### config.mk
export PLATFORM = asap7
export DESIGN_NAME = serial_add_arbiter
export DESIGN_NICKNAME = d
export VERILOG_FILES = /design/src/rtl/serial_add_arbiter.sv
export SDC_FILE = /design/constraint.sdc
export NUM_CORES = 1
export LEC_CHECK = 0
export BUFFER_PORTS_ARGS = -buffer_cell BUFx2_ASAP7_75t_R
export CAP_MARGIN = 20
export CORE_ASPECT_RATIO = 1.25
export CORE_MARGIN = 1
export CORE_UTILIZATION = 49
export CORNER = BC
export DETAILED_ROUTE_END_ITERATION = 8
export PLACE_DENSITY_LB_ADDON = 0.08
export SYNTH_ARGS = -nofsm -noshare
export SYNTH_HDL_FRONTEND = slang
export SYNTH_SLANG_ARGS = --single-unit
### constraint.sdc
# times in ps, capacitances in fF
create_clock -name clk -period 190 [get_ports clk]
set_clock_uncertainty 5 [all_clocks]
set_input_delay 57 -clock clk [delete_from_list [all_inputs] [get_ports clk]]
set_output_delay 57 -clock clk [all_outputs]
set_load 2 [all_outputs]
### src/rtl/serial_add_arbiter.sv
// Two-port round-robin arbiter in front of one shared full-adder cell that is
// stepped LSB-first, one bit per clock, to produce a WIDTH-bit sum and carry.

module full_adder (
  input  logic i_a,
  input  logic i_b,
  input  logic i_cin,
  output logic o_s,
  output logic o_cout
);
  assign o_s    = i_a ^ i_b ^ i_cin;
  assign o_cout = (i_a & i_b) | (i_cin & (i_a ^ i_b));
endmodule

module serial_add_arbiter #(
  parameter int WIDTH = 8
) (
  input  logic             clk,
  input  logic             rst_n,
  input  logic             req0,
  input  logic [WIDTH-1:0] a0,
  input  logic [WIDTH-1:0] b0,
  input  logic             cin0,
  input  logic             req1,
  input  logic [WIDTH-1:0] a1,
  input  logic [WIDTH-1:0] b1,
  input  logic             cin1,
  output logic             gnt0,
  output logic             gnt1,
  output logic             busy,
  output logic             done,
  output logic             done_id,
  output logic [WIDTH-1:0] sum,
  output logic             cout
);

  localparam int CW = (WIDTH > 1) ? $clog2(WIDTH) : 1;

  typedef enum logic [1:0] {
    ST_IDLE = 2'd0,
    ST_RUN  = 2'd1,
    ST_DONE = 2'd2
  } state_t;

  state_t           r_state;
  state_t           w_next_state;
  logic             r_last;
  logic             r_owner;
  logic             r_carry;
  logic [CW-1:0]    r_cnt;
  logic [WIDTH-1:0] r_a_sr;
  logic [WIDTH-1:0] r_b_sr;
  logic [WIDTH-1:0] r_res;

  logic             w_win;
  logic             w_win_id;
  logic             w_last_step;
  logic             w_fa_s;
  logic             w_fa_cout;
  logic [WIDTH:0]   w_res_shift;
  logic [WIDTH-1:0] w_res_next;
  logic [WIDTH-1:0] w_sel_a;
  logic [WIDTH-1:0] w_sel_b;
  logic             w_sel_cin;

  full_adder u_fa (
    .i_a    (r_a_sr[0]),
    .i_b    (r_b_sr[0]),
    .i_cin  (r_carry),
    .o_s    (w_fa_s),
    .o_cout (w_fa_cout)
  );

  // New sum bit enters at the MSB so the result ends up LSB-aligned after WIDTH steps.
  assign w_res_shift = {w_fa_s, r_res};
  assign w_res_next  = w_res_shift[WIDTH:1];
  assign w_last_step = (r_state == ST_RUN) && (r_cnt == CW'(WIDTH - 1));

  // Round-robin arbitration; only open while idle or presenting a result.
  always_comb begin
    w_win    = 1'b0;
    w_win_id = 1'b0;
    if ((r_state == ST_IDLE) || (r_state == ST_DONE)) begin
      if (req0 && req1) begin
        w_win    = 1'b1;
        w_win_id = ~r_last;
      end else if (req0) begin
        w_win    = 1'b1;
        w_win_id = 1'b0;
      end else if (req1) begin
        w_win    = 1'b1;
        w_win_id = 1'b1;
      end else begin
        w_win    = 1'b0;
        w_win_id = 1'b0;
      end
    end else begin
      w_win    = 1'b0;
      w_win_id = 1'b0;
    end
  end

  // Winner operand select
  always_comb begin
    w_sel_a   = a0;
    w_sel_b   = b0;
    w_sel_cin = cin0;
    if (w_win_id) begin
      w_sel_a   = a1;
      w_sel_b   = b1;
      w_sel_cin = cin1;
    end else begin
      w_sel_a   = a0;
      w_sel_b   = b0;
      w_sel_cin = cin0;
    end
  end

  // Next-state logic
  always_comb begin
    w_next_state = r_state;
    case (r_state)
      ST_IDLE: w_next_state = w_win ? ST_RUN : ST_IDLE;
      ST_RUN:  w_next_state = w_last_step ? ST_DONE : ST_RUN;
      ST_DONE: w_next_state = w_win ? ST_RUN : ST_IDLE;
      default: w_next_state = ST_IDLE;
    endcase
  end

  // State register
  always_ff @(posedge clk or negedge rst_n) begin
    if (!rst_n) begin
      r_state <= ST_IDLE;
    end else begin
      r_state <= w_next_state;
    end
  end

  // Operand capture on grant, then one bit step per cycle while running
  always_ff @(posedge clk or negedge rst_n) begin
    if (!rst_n) begin
      r_last  <= 1'b1;
      r_owner <= 1'b0;
      r_carry <= 1'b0;
      r_cnt   <= '0;
      r_a_sr  <= '0;
      r_b_sr  <= '0;
      r_res   <= '0;
    end else if (w_win) begin
      r_last  <= w_win_id;
      r_owner <= w_win_id;
      r_carry <= w_sel_cin;
      r_cnt   <= '0;
      r_a_sr  <= w_sel_a;
      r_b_sr  <= w_sel_b;
      r_res   <= '0;
    end else if (r_state == ST_RUN) begin
      r_carry <= w_fa_cout;
      r_cnt   <= r_cnt + CW'(1);
      r_a_sr  <= r_a_sr >> 1;
      r_b_sr  <= r_b_sr >> 1;
      r_res   <= w_res_next;
    end
  end

  // Registered outputs; sum/cout/done_id only move on the final bit step
  always_ff @(posedge clk or negedge rst_n) begin
    if (!rst_n) begin
      gnt0    <= 1'b0;
      gnt1    <= 1'b0;
      busy    <= 1'b0;
      done    <= 1'b0;
      done_id <= 1'b0;
      sum     <= '0;
      cout    <= 1'b0;
    end else begin
      gnt0 <= w_win & ~w_win_id;
      gnt1 <= w_win & w_win_id;
      busy <= (w_next_state == ST_RUN);
      done <= w_last_step;
      if (w_last_step) begin
        sum     <= w_res_next;
        cout    <= w_fa_cout;
        done_id <= r_owner;
      end
    end
  end

endmodule
Yosys cells after proc, flatten, opt, wreduce, memory -nomap -nowiden
Index checks and enable logic that the tools add are counted.

Word-level logic and storage cells: 58. Bits of input ports: 38. Output and inout port bits: 14. Flip-flop bits (word level): 46.

Muxes and demuxes: 23. Equal/unequal tests: 4. $add $sub $neg: 1. Reductions and logical operators: 6. Bitwise logic cells: 9.

Operator list (count): 8-bit two-way mux (8); 1-bit two-way mux (11); 3-bit two-way mux (2); 1-bit bitwise AND (4); 2-bit by 1-bit equality test with 1-bit output (second input constant) (2); 2-bit case mux with 2 select lines (1); 3-bit by 1-bit adder with 3-bit output (second input constant) (1); 3-bit equality test (second input constant) (1); 2-bit equality test (second input constant) (1); 1-bit logical AND (2); 2-bit zero test (1); 2-bit two-way mux (1); 1-bit inverter (2); 2-bit nonzero test (1); 2-bit OR reduction (1); 1-bit XOR (2); 1-bit logical OR (1); 1-bit bitwise OR (1).

Depth between registers and ports, before layout
Gate-level depths: netlist (run 1).

Depth in word-level cells: 7. Mapped depth: 5. Depth with buffers taken out: 4.

By module
From an unflattened synthesis (run 1), not the netlist that was laid out.

Cells, all modules: 216. Area, all modules: 31.930 µm².

Modules (own cells, without submodules): serial_add_arbiter (area each 31.580 µm², instances 1, cells an instance 213, seq. area each 16.300 µm²); full_adder (area each 0.350 µm², instances 1, cells an instance 3, seq. area each 0.000 µm²).

Worst setup path after synthesis (run 1)
Ideal clock, no wire load.

Path type: input -> register. Start point: input req0. End point: register r_b_sr[0]. Path buffers: 1. Path slack: 25.9 ps. Stages on the path: 5. Arrival time: 144.4 ps. Library setup time: 14.7 ps. Required time: 170.3 ps. Cells stage by stage: INVx2 AOI21x1 BUFx2 AND3x1 OA33x2.

Cells in the longest elaborated chain, start to end: 5. Elaborated cells between the ends (all ways): 10. Those cells by class: mux (8); reduce/logical (2).

RTL lines: start, declared (line 20) `input logic req0,`; 1-bit two-way mux / 1-bit logical AND (equally long branches) (line 87, 84); 1-bit two-way mux (line 84) `if (req0 && req1) begin`; 1-bit two-way mux (line 83) `if ((r_state == ST_IDLE) || (r_state == ST_DONE)) begin`; 8-bit two-way mux (line 108) `if (w_win_id) begin`; 8-bit two-way mux (line 149) `end else if (w_win) begin`; end signal, assigned (line 155) `r_b_sr <= w_sel_b;`; end signal, assigned (line 161) `r_b_sr <= r_b_sr >> 1;`; end, declared (line 52) `logic [WIDTH-1:0] r_b_sr;`.

Several ways; a longest one is shown, not always the timed one. A chain may end at the register's enable or synchronous reset.

Final worst setup path (run 1)
Start point: register done. End point: output done.

RTL lines: start, declared (line 31) `output logic done,`; start signal, assigned (line 180) `done <= w_last_step;`.

No word-level cell between the ends.

==> results of run 1 <==
worst max path at each step:
stage,startpoint,end,slack (ps),cells after the start
3_3_place_gp,req0,r_a_sr[3],13,5
6_report,done,done,7,2
4_1_cts,done,done,7,2
3_5_place_dp,req0,r_a_sr[3],13,5
2_1_floorplan,req0,r_b_sr[0],26,5
5_1_grt,done,done,1,2
cells by family after synthesis:
kind of cell / count (synthesis) / synth area share
flops: 43 / 0.514
compound gates: 61 / 0.225
simple gates: 57 / 0.162
fa+ha+maj: 1 / 0.00643
other cells: 1 / 0.00138
buf+inv: 49 / 0.0919
per-stage QoR:
stage / setup slack [ps] / total power, W / std cells / hold WS, ps
floorplan: 25.9 / 0.00144 / 254 / 26.2
global placement: 13.5 / 0.00157 / 367 / 34.8
detailed placement: 12.7 / 0.00157 / 367 / 35.5
CTS: 6.67 / 0.00173 / 376 / 13.9
global route: 0.987 / 0.00178 / 376 / 11.0
finish: 7.33 / 0.00172 / 376 / 13.5
metal layers:
metal,GRT usage,vias up,part of all wire
M1,-,891,-
M6,0,0,0
M5,0.0287,0,0.044
M2,0.163,1292,0.35
M4,0.0302,27,0.089
M7,0,-,0
M3,0.157,141,0.51
cells in the mapped netlist, drive strengths merged:
cell type / number / area [sq um]
DFFASRHQN: 43 / 16.3
INV: 34 / 1.53
AND3: 32 / 2.80
OA21: 26 / 2.65
BUF: 15 / 1.39
OA33: 15 / 2.19
NAND2: 13 / 1.20
OAI21: 11 / 1.28
OR3: 8 / 0.700
AND2: 2 / 0.175
AO21: 2 / 0.175
AO22: 2 / 0.262
AO32: 2 / 0.233
AOI21: 2 / 0.233
FA: 1 / 0.204
NOR3: 1 / 0.160
OA211: 1 / 0.117
OR4: 1 / 0.102
TIEHI: 1 / 0.0437
area by class of cell:
cell class	instances	area, sq um	share of cell area
flip-flops and latches	43	16.3	0.412
multi-input cells	119	12.5	0.315
repair buffers	64	4.97	0.126
well taps	66	1.92	0.0486
tie cells	43	1.88	0.0475
inverters	34	1.53	0.0387
clock buffers	6	0.437	0.0110
clock inverters	1	0.0729	0.00184
power by group:
| group | total, W | leakage [nW] | internal (W) | switching, W |
|---|---|---|---|---|
| Combinational | 0.000908 | 12.0 | 0.000457 | 0.000450 |
| Sequential | 0.000659 | 4.95 | 0.000575 | 0.0000835 |
| Clock | 0.000153 | 0.310 | 0.0000455 | 0.000107 |
registers in the layout (all words and copies together) (netlist names), 3 cells and up:
signal / cells
r_a_sr: 8
r_b_sr: 8
sum: 8
r_res: 7
r_cnt: 3
timing repair:
action,in CTS,in global routing
setup buffers,2,0
setup endpoints to repair,2,0
endpoints found under the hold margin,0,0
worst max-delay path, stage by stage, from the launching register on:
cell         delay (ps)
DFFASRHQNx1          47
INVx1                16
BUFx2                18
==> flow_summary.json, run 1 <==
{
  "run_status": "finished clean",
  "netlist_area_sq_um": 31.7,
  "reg2reg_depth": 4,
  "fin_area_sq_um": 39.6,
  "dieArea_sq_um": 101,
  "drive_above_1_share": 0.381,
  "worstReg2RegStart": "r_cnt[1]",
  "grt_pass1_wl_mm": 1.01,
  "fin_util": 0.624,
  "postCtsHoldBufs": 0,
  "diodes": 0,
  "hp-class": "in -> async",
  "clkTransAtPathRegs_ps": 27,
  "cts_root_buf": "BUFx2",
  "dp_hpwl_um": 436,
  "end_kind": "primary output",
  "dr.pass1.iters": 3,
  "slew_viol_final": 0,
  "cts_buffers": 5,
  "start_kind": "register",
  "grt_pass1_vias": 2281,
  "fin_crit_sh": 0.961,
  "die_w_um": 9.20,
  "max_slew_margin": 0.744,
  "wl_m2_um": 216,
  "ys_ff_latch": 43,
  "wl_m3_um": 316,
  "core_sq_um": 63.5,
  "fmax_mhz": 5470,
  "crit_type": "reg -> out",
  "final.fill_count": 379,
  "viasPerCell": 6.25,
  "drc": 0,
  "routed_wirelength_um": 616,
  "die_h_um": 11.0,
  "tightest_slew_ps": 81.8,
  "worstPathArrival_ps": 121,
  "cts_tree": "done",
  "cp_max_fo": 3,
  "vias": 2351,
  "cts_buffer_depth": 2,
  "finalCriticalPeriod_ps": 183,
  "cts.sink_count": 43,
  "cp.required_ps": 128,
  "grt_setup_unrepaired": "no",
  "wl_m4_um": 55,
  "syn_to_final_growth_pct": 24.8,
  "power_density_nw_per_um2": 43400,
  "final_cell_mix": "57 x BUFx2, 43 x DFFASRHQNx1, 43 x TIEHIx1",
  "fin_tns_setup_ps": 0,
  "synthCells": 212,
  "overflow": 0,
  "layout.nets": 349,
  "io_pins": 52,
  "drt-initial-drc-count": 71,
  "yosysWarnings": 1,
  "groute.usage.overall": 0.0773,
  "ys_seq_area_frac": 0.514,
  "gp_congestion": 0.508,
  "layout_commonest_cell": "BUFx2",
  "rrSetupSlack_ps": 19,
  "place_area_sq_um": 38.9,
  "clk_latency_ps": 40,
  "ctsHtreeMaxLevel": 2,
  "regToRegEndpoint": "cout",
  "ys_types": 24,
  "ir_drop_v": 0.00812,
  "start_util": 0.500,
  "syn_area_per_cell_sq_um": 0.150,
  "ctsResizeCount": 0,
  "io_buffers": 51,
  "ant_nets": 0,
  "rows": 33,
  "cap_viol_max_count": 0,
  "grt_max_degree": 26,
  "p_leak_nw": 17.3,
  "hold_viol": 0,
  "wl_per_cell_um": 1.64,
  "setup_viol": 0
}
No activity file was read; power rests on OpenSTA's default activity.
==> run 2: changes to the inputs <==
--- a/config.mk
+++ b/config.mk
@@ -9,7 +9,7 @@
 export CAP_MARGIN = 20
 export CORE_ASPECT_RATIO = 1.25
 export CORE_MARGIN = 1
-export CORE_UTILIZATION = 49
+export CORE_UTILIZATION = 35
 export CORNER = BC
 export DETAILED_ROUTE_END_ITERATION = 8
 export PLACE_DENSITY_LB_ADDON = 0.08
==> run 2 against run 1 <==
  * Global-route usage shrank 1.3 points
  * Worst hold slack gained 1.3 ps
  * Combinational power is essentially flat
  * First-iteration DRC count shrank 5.6%
  * Core utilization shrank 17 points
  * Flip-flop and latch count is the same
  * Sequential power is essentially flat
  * Power grew 3.5%
  * Worst setup slack gained 1.3 ps
  * Design area grew 1.5%
==> flow_summary.json, run 2 (synthesized netlist as in run 1, its figures left out) <==
{
  "run_status": "finished clean",
  "reg.largest.list": "r_a_sr: 8 flops, r_b_sr: 8 flops, sum: 8 flops",
  "cp_max_fo": 3,
  "worstReg2RegStart": "busy",
  "p_leak_nw": 17.6,
  "worstPathArrival_ps": 119,
  "groute.usage.overall": 0.0646,
  "viasPerCell": 6.12,
  "vias": 2368,
  "postCtsHoldBufs": 0,
  "cts_buffer_depth": 2,
  "cap_viol_max_count": 0,
  "max_slew_margin": 0.758,
  "cts_tree": "done",
  "grt_pass1_wl_mm": 1.12,
  "diodes": 0,
  "overflow": 0,
  "finalCriticalPeriod_ps": 181,
  "crit_type": "reg -> out",
  "power_density_nw_per_um2": 44300,
  "grt_max_degree": 35,
  "core_sq_um": 89.3,
  "grt_setup_unrepaired": "no",
  "crit_end": "busy",
  "io_buffers": 51,
  "cts_root_buf": "BUFx2",
  "dr.pass1.iters": 4,
  "drc": 0,
  "slew_viol_final": 0,
  "io_pins": 52,
  "syn_to_final_growth_pct": 26.6,
  "startpoint": "busy",
  "start_util": 0.356,
  "setup_viol": 0,
  "wl_per_cell_um": 1.71,
  "slowest_stage": "DFFASRHQNx1",
  "rows": 39,
  "cp.required_ps": 128,
  "ant_nets": 0,
  "cpPeakStageDelay_ps": 52,
  "ctsHtreeMaxLevel": 2,
  "fmax_mhz": 5510,
  "fin_tns_setup_ps": 0,
  "routed_wirelength_um": 660,
  "start_kind": "register",
  "dp_hpwl_um": 456,
  "drt-initial-drc-count": 67,
  "fin_crit_sh": 0.954,
  "ir_drop_v": 0.00986,
  "cts_buffers": 5,
  "layout.nets": 347,
  "path_cells": "INVx3 -> BUFx2",
  "hold_viol": 0,
  "tightest_slew_ps": 77.3,
  "clk_latency_ps": 40,
  "dieArea_sq_um": 133,
  "die_h_um": 12.6,
  "gp_congestion": 0.501,
  "layout_commonest_cell": "BUFx2",
  "grt_pass1_vias": 2336,
  "end_kind": "primary output",
  "hp-class": "in -> async",
  "drive_above_1_share": 0.382,
  "die_w_um": 10.5,
  "reg2reg_depth": 4,
  "rrSetupSlack_ps": 11,
  "clkTransAtPathRegs_ps": 30,
  "fin_util": 0.450,
  "cts.sink_count": 43,
  "regToRegEndpoint": "r_b_sr[5]",
  "final_cell_mix": "56 x BUFx2, 43 x DFFASRHQNx1, 43 x TIEHIx1"
}
[run 2: timing repair]
action | CTS | global route
setup buffers | 2 | 0
endpoints found under the setup margin | 2 | 1
gates resized for setup | 0 | 1
[run 2: layout make-up]
cell class / instances / area [sq um]
clock buffers: 7 / 0.773
clock inverters: 1 / 0.0729
fillers: 506 / 49.1
inverters: 34 / 1.55
multi-input cells: 119 / 12.5
flip-flops and latches: 43 / 16.3
well taps: 78 / 2.27
tie cells: 43 / 1.88
repair buffers: 62 / 4.86
[run 2: how the worst min path moves through the flow]
stage	to	cells past startpoint	slack, ps	from
global placement	r_owner	1	35	r_owner
detailed placement	r_owner	1	35	r_owner
floorplan	r_last	0	26	rst_n
global route	done_id	1	13	rst_n
CTS	done_id	1	17	rst_n
finish	done_id	1	15	rst_n
[run 2: power by group]
group | internal, W | switching, W
combinational | 0.000456 | 0.000452
sequential | 0.000576 | 0.0000840
clock | 0.0000981 | 0.000115
total | 0.00113 | 0.000651
[run 2: worst max-delay path, delay by kind of cell (launching register included)]
kind | cells | cell delay (ps)
flip-flops | 1 | 52
buffers and inverters | 2 | 28
[run 2: per-stage QoR]
step	instances	instance area, sq um	hold slack [ps]	setup WS (ps)	power, W
after global placement	377	39.1	34.7	12.3	0.00157
after detailed placement	377	39.1	35.1	12.3	0.00158
final	387	40.2	14.8	8.66	0.00178
after CTS	387	40.2	16.5	5.18	0.00179
after global routing	387	40.2	13.2	1.96	0.00185
after floorplan	254	33.6	26.2	25.9	0.00144
[run 2: per-layer routing]
layer,global-route usage,part of all wire,wire length (um)
M7,0,0,0
M4,0.0251,0.088,58
M5,0.0207,0.035,23
M2,0.140,0.38,253
M6,0,0,0
M3,0.131,0.49,324
==> run 3: changes to the inputs <==
--- a/config.mk
+++ b/config.mk
@@ -7,12 +7,15 @@
 export LEC_CHECK = 0
 export BUFFER_PORTS_ARGS = -buffer_cell BUFx2_ASAP7_75t_R
 export CAP_MARGIN = 20
-export CORE_ASPECT_RATIO = 1.25
+export CORE_ASPECT_RATIO = 0.5
 export CORE_MARGIN = 1
 export CORE_UTILIZATION = 35
 export CORNER = BC
 export DETAILED_ROUTE_END_ITERATION = 8
+export GPL_ROUTABILITY_DRIVEN = 1
 export PLACE_DENSITY_LB_ADDON = 0.08
 export SYNTH_ARGS = -nofsm -noshare
 export SYNTH_HDL_FRONTEND = slang
+export SYNTH_HIERARCHICAL = 1
+export SYNTH_MINIMUM_KEEP_SIZE = 0
 export SYNTH_SLANG_ARGS = --single-unit
==> run 3 against run 2 <==
  * Power is 1.1% higher
  * Area after synthesis is 0.60% higher
  * Clock-buffer cell count is 2 lower
  * Worst setup slack worse by 2.9 ps
  * Highest routed layer unchanged
==> flow_summary.json, run 3 <==
{
  "fin_tns_setup_ps": 0,
  "synthFlopType": "DFFASRHQNx1",
  "rows": 24,
  "tightest_slew_ps": 65.0,
  "io_buffers": 51,
  "yosysWarnings": 33,
  "layout_commonest_cell": "BUFx2",
  "groute.usage.overall": 0.0631,
  "cts.sink_count": 43,
  "clk_latency_ps": 44,
  "vias": 2350,
  "die_w_um": 15.5,
  "synth_top_area_frac": 0.511,
  "grt_pass1_wl_mm": 1.10,
  "ctsResizeCount": 0,
  "setup_viol": 0,
  "crit_end": "done",
  "io_pins": 52,
  "fin_crit_sh": 0.970,
  "run_status": "finished clean",
  "synthXorXnorAreaFrac": 0.00502,
  "ys_ff_latch": 43,
  "cts_buffer_depth": 2,
  "dp_hpwl_um": 467,
  "grt_setup_unrepaired": "no",
  "p_leak_nw": 18.2,
  "viasPerCell": 6.47,
  "synthSimpleGateAreaFrac": 0.161,
  "synthCells": 216,
  "reg.largest.list": "r_a_sr: 8 flops, r_b_sr: 8 flops, sum: 8 flops",
  "async_reset_ff_frac": 1.00,
  "ir_drop_v": 0.0103,
  "synth-compound-area-share": 0.218,
  "hold_ws_ps": 10.3,
  "ys_seq_area_frac": 0.511,
  "fmax_mhz": 5430,
  "startpoint": "done",
  "syn_to_final_growth_pct": 24.4,
  "setup_slack_ps": 5.72,
  "drc": 0,
  "cts_root_buf": "BUFx4",
  "overflow": 0,
  "dp_slack_ps": 9.62,
  "cp.required_ps": 128,
  "start_kind": "register",
  "die_h_um": 8.75,
  "worstReg2RegStart": "busy",
  "rrSetupSlack_ps": 10,
  "final_cell_mix": "51 x BUFx2, 43 x DFFASRHQNx1, 43 x TIEHIx1",
  "synth_commonest_cells": "43 x DFFASRHQNx1, 32 x AND3x1, 32 x INVx1, 26 x OA21x2, 15 x OA33x2",
  "dieArea_sq_um": 136,
  "cts_tree": "done",
  "max_slew_margin": 0.797,
  "grt_max_degree": 24,
  "netlist_area_sq_um": 31.9,
  "start_util": 0.366,
  "synth_comb_area_leader": "compound AO/OA/AOI/OAI gates",
  "syn_area_per_cell_sq_um": 0.148,
  "power_density_nw_per_um2": 45300,
  "synth_most_common_cell": "DFFASRHQNx1",
  "crit_type": "reg -> out",
  "synth_adder_area_share": 0.00639,
  "worstPathArrival_ps": 122,
  "diodes": 0,
  "yosysTopAreaCell": "DFFASRHQNx1",
  "regToRegEndpoint": "r_b_sr[5]",
  "cap_viol_max_count": 0,
  "cp_max_fo": 3,
  "ant_nets": 0,
  "gp_congestion": 0.509,
  "synth.area.top_cells": "DFFASRHQNx1 51%, AND3x1 8.8%, OA21x2 8.3%, OA33x2 6.8%, INVx1 4.4%",
  "hp-class": "in -> async",
  "drt-initial-drc-count": 94,
  "wl_per_cell_um": 1.84,
  "finalCriticalPeriod_ps": 184,
  "core_sq_um": 87.1,
  "grt_pass1_vias": 2340,
  "ys_types": 25,
  "drive_above_1_share": 0.400,
  "reg2reg_depth": 5,
  "end_kind": "primary output",
  "slew_viol_final": 0,
  "cts_buffers": 5,
  "routed_wirelength_um": 668,
  "ctsHtreeMaxLevel": 2,
  "layout.nets": 353,
  "clkTransAtPathRegs_ps": 21,
  "hold_viol": 0,
  "dr.pass1.iters": 4
}
==> run 3: cell type report <==
class | count | area [sq um]
tap | 48 | 1.40
timing repair buffer | 64 | 5.09
multi-input combinational | 120 | 12.5
fill | 492 | 47.4
sequential | 43 | 16.3
tie | 43 | 1.88
inverter | 37 | 1.78
clock buffer | 5 | 0.510
clock inverter | 3 | 0.277
==> run 3: kinds of logic after synthesis <==
logic type / after synthesis
AO/OA/AOI/OAI: 60
AND/OR/NAND/NOR: 58
XOR/XNOR: 1
other: 1
flip-flops: 43
buffers and inverters: 52
adder cells (fa/ha/maj): 1
==> run 3: how the worst min path moves through the flow <==
stage,start,endpoint,slack [ps]
global route,rst_n,r_b_sr[0],9
floorplan,rst_n,r_last,26
global placement,r_res[5],r_res[4],36
detailed placement,r_res[5],r_res[4],36
CTS,rst_n,r_a_sr[5],11
finish,rst_n,r_a_sr[5],10
==> run 3: report_power, final <==
part           internal [W]  total (W)  switching [W]
clock network     0.0000746   0.000203       0.000128
registers          0.000571   0.000653      0.0000820
logic              0.000486   0.000943       0.000457
total               0.00113    0.00180       0.000668
==> run 3: routing by layer <==
layer	routed length, um	vias to the layer above	track usage
M5	36	0	0.0262
M4	51	43	0.0284
M1	-	897	-
M3	315	120	0.120
M2	265	1290	0.135
M6	0	0	0
M7	0	-	0
==> run 3: per-stage QoR <==
step,cells,utilization,total power (W),cell area (sq um)
2_1_floorplan,258,-,0.00144,33.8
6_report,363,0.456,0.00180,39.7
4_1_cts,362,0.455,0.00181,39.6
3_5_place_dp,353,0.445,0.00160,38.8
3_3_place_gp,353,0.445,0.00160,38.8
5_1_grt,363,0.456,0.00187,39.7
==> run 3: timing repair <==
action	in CTS	in global routing
setup buffers	1	1
endpoints found under the setup margin	1	1
hold buffers	0	0
==> run 3: worst max-delay path: stages (launching register included) <==
cell	delay [ps]
DFFASRHQNx1	51
INVx2	11
BUFx2	16
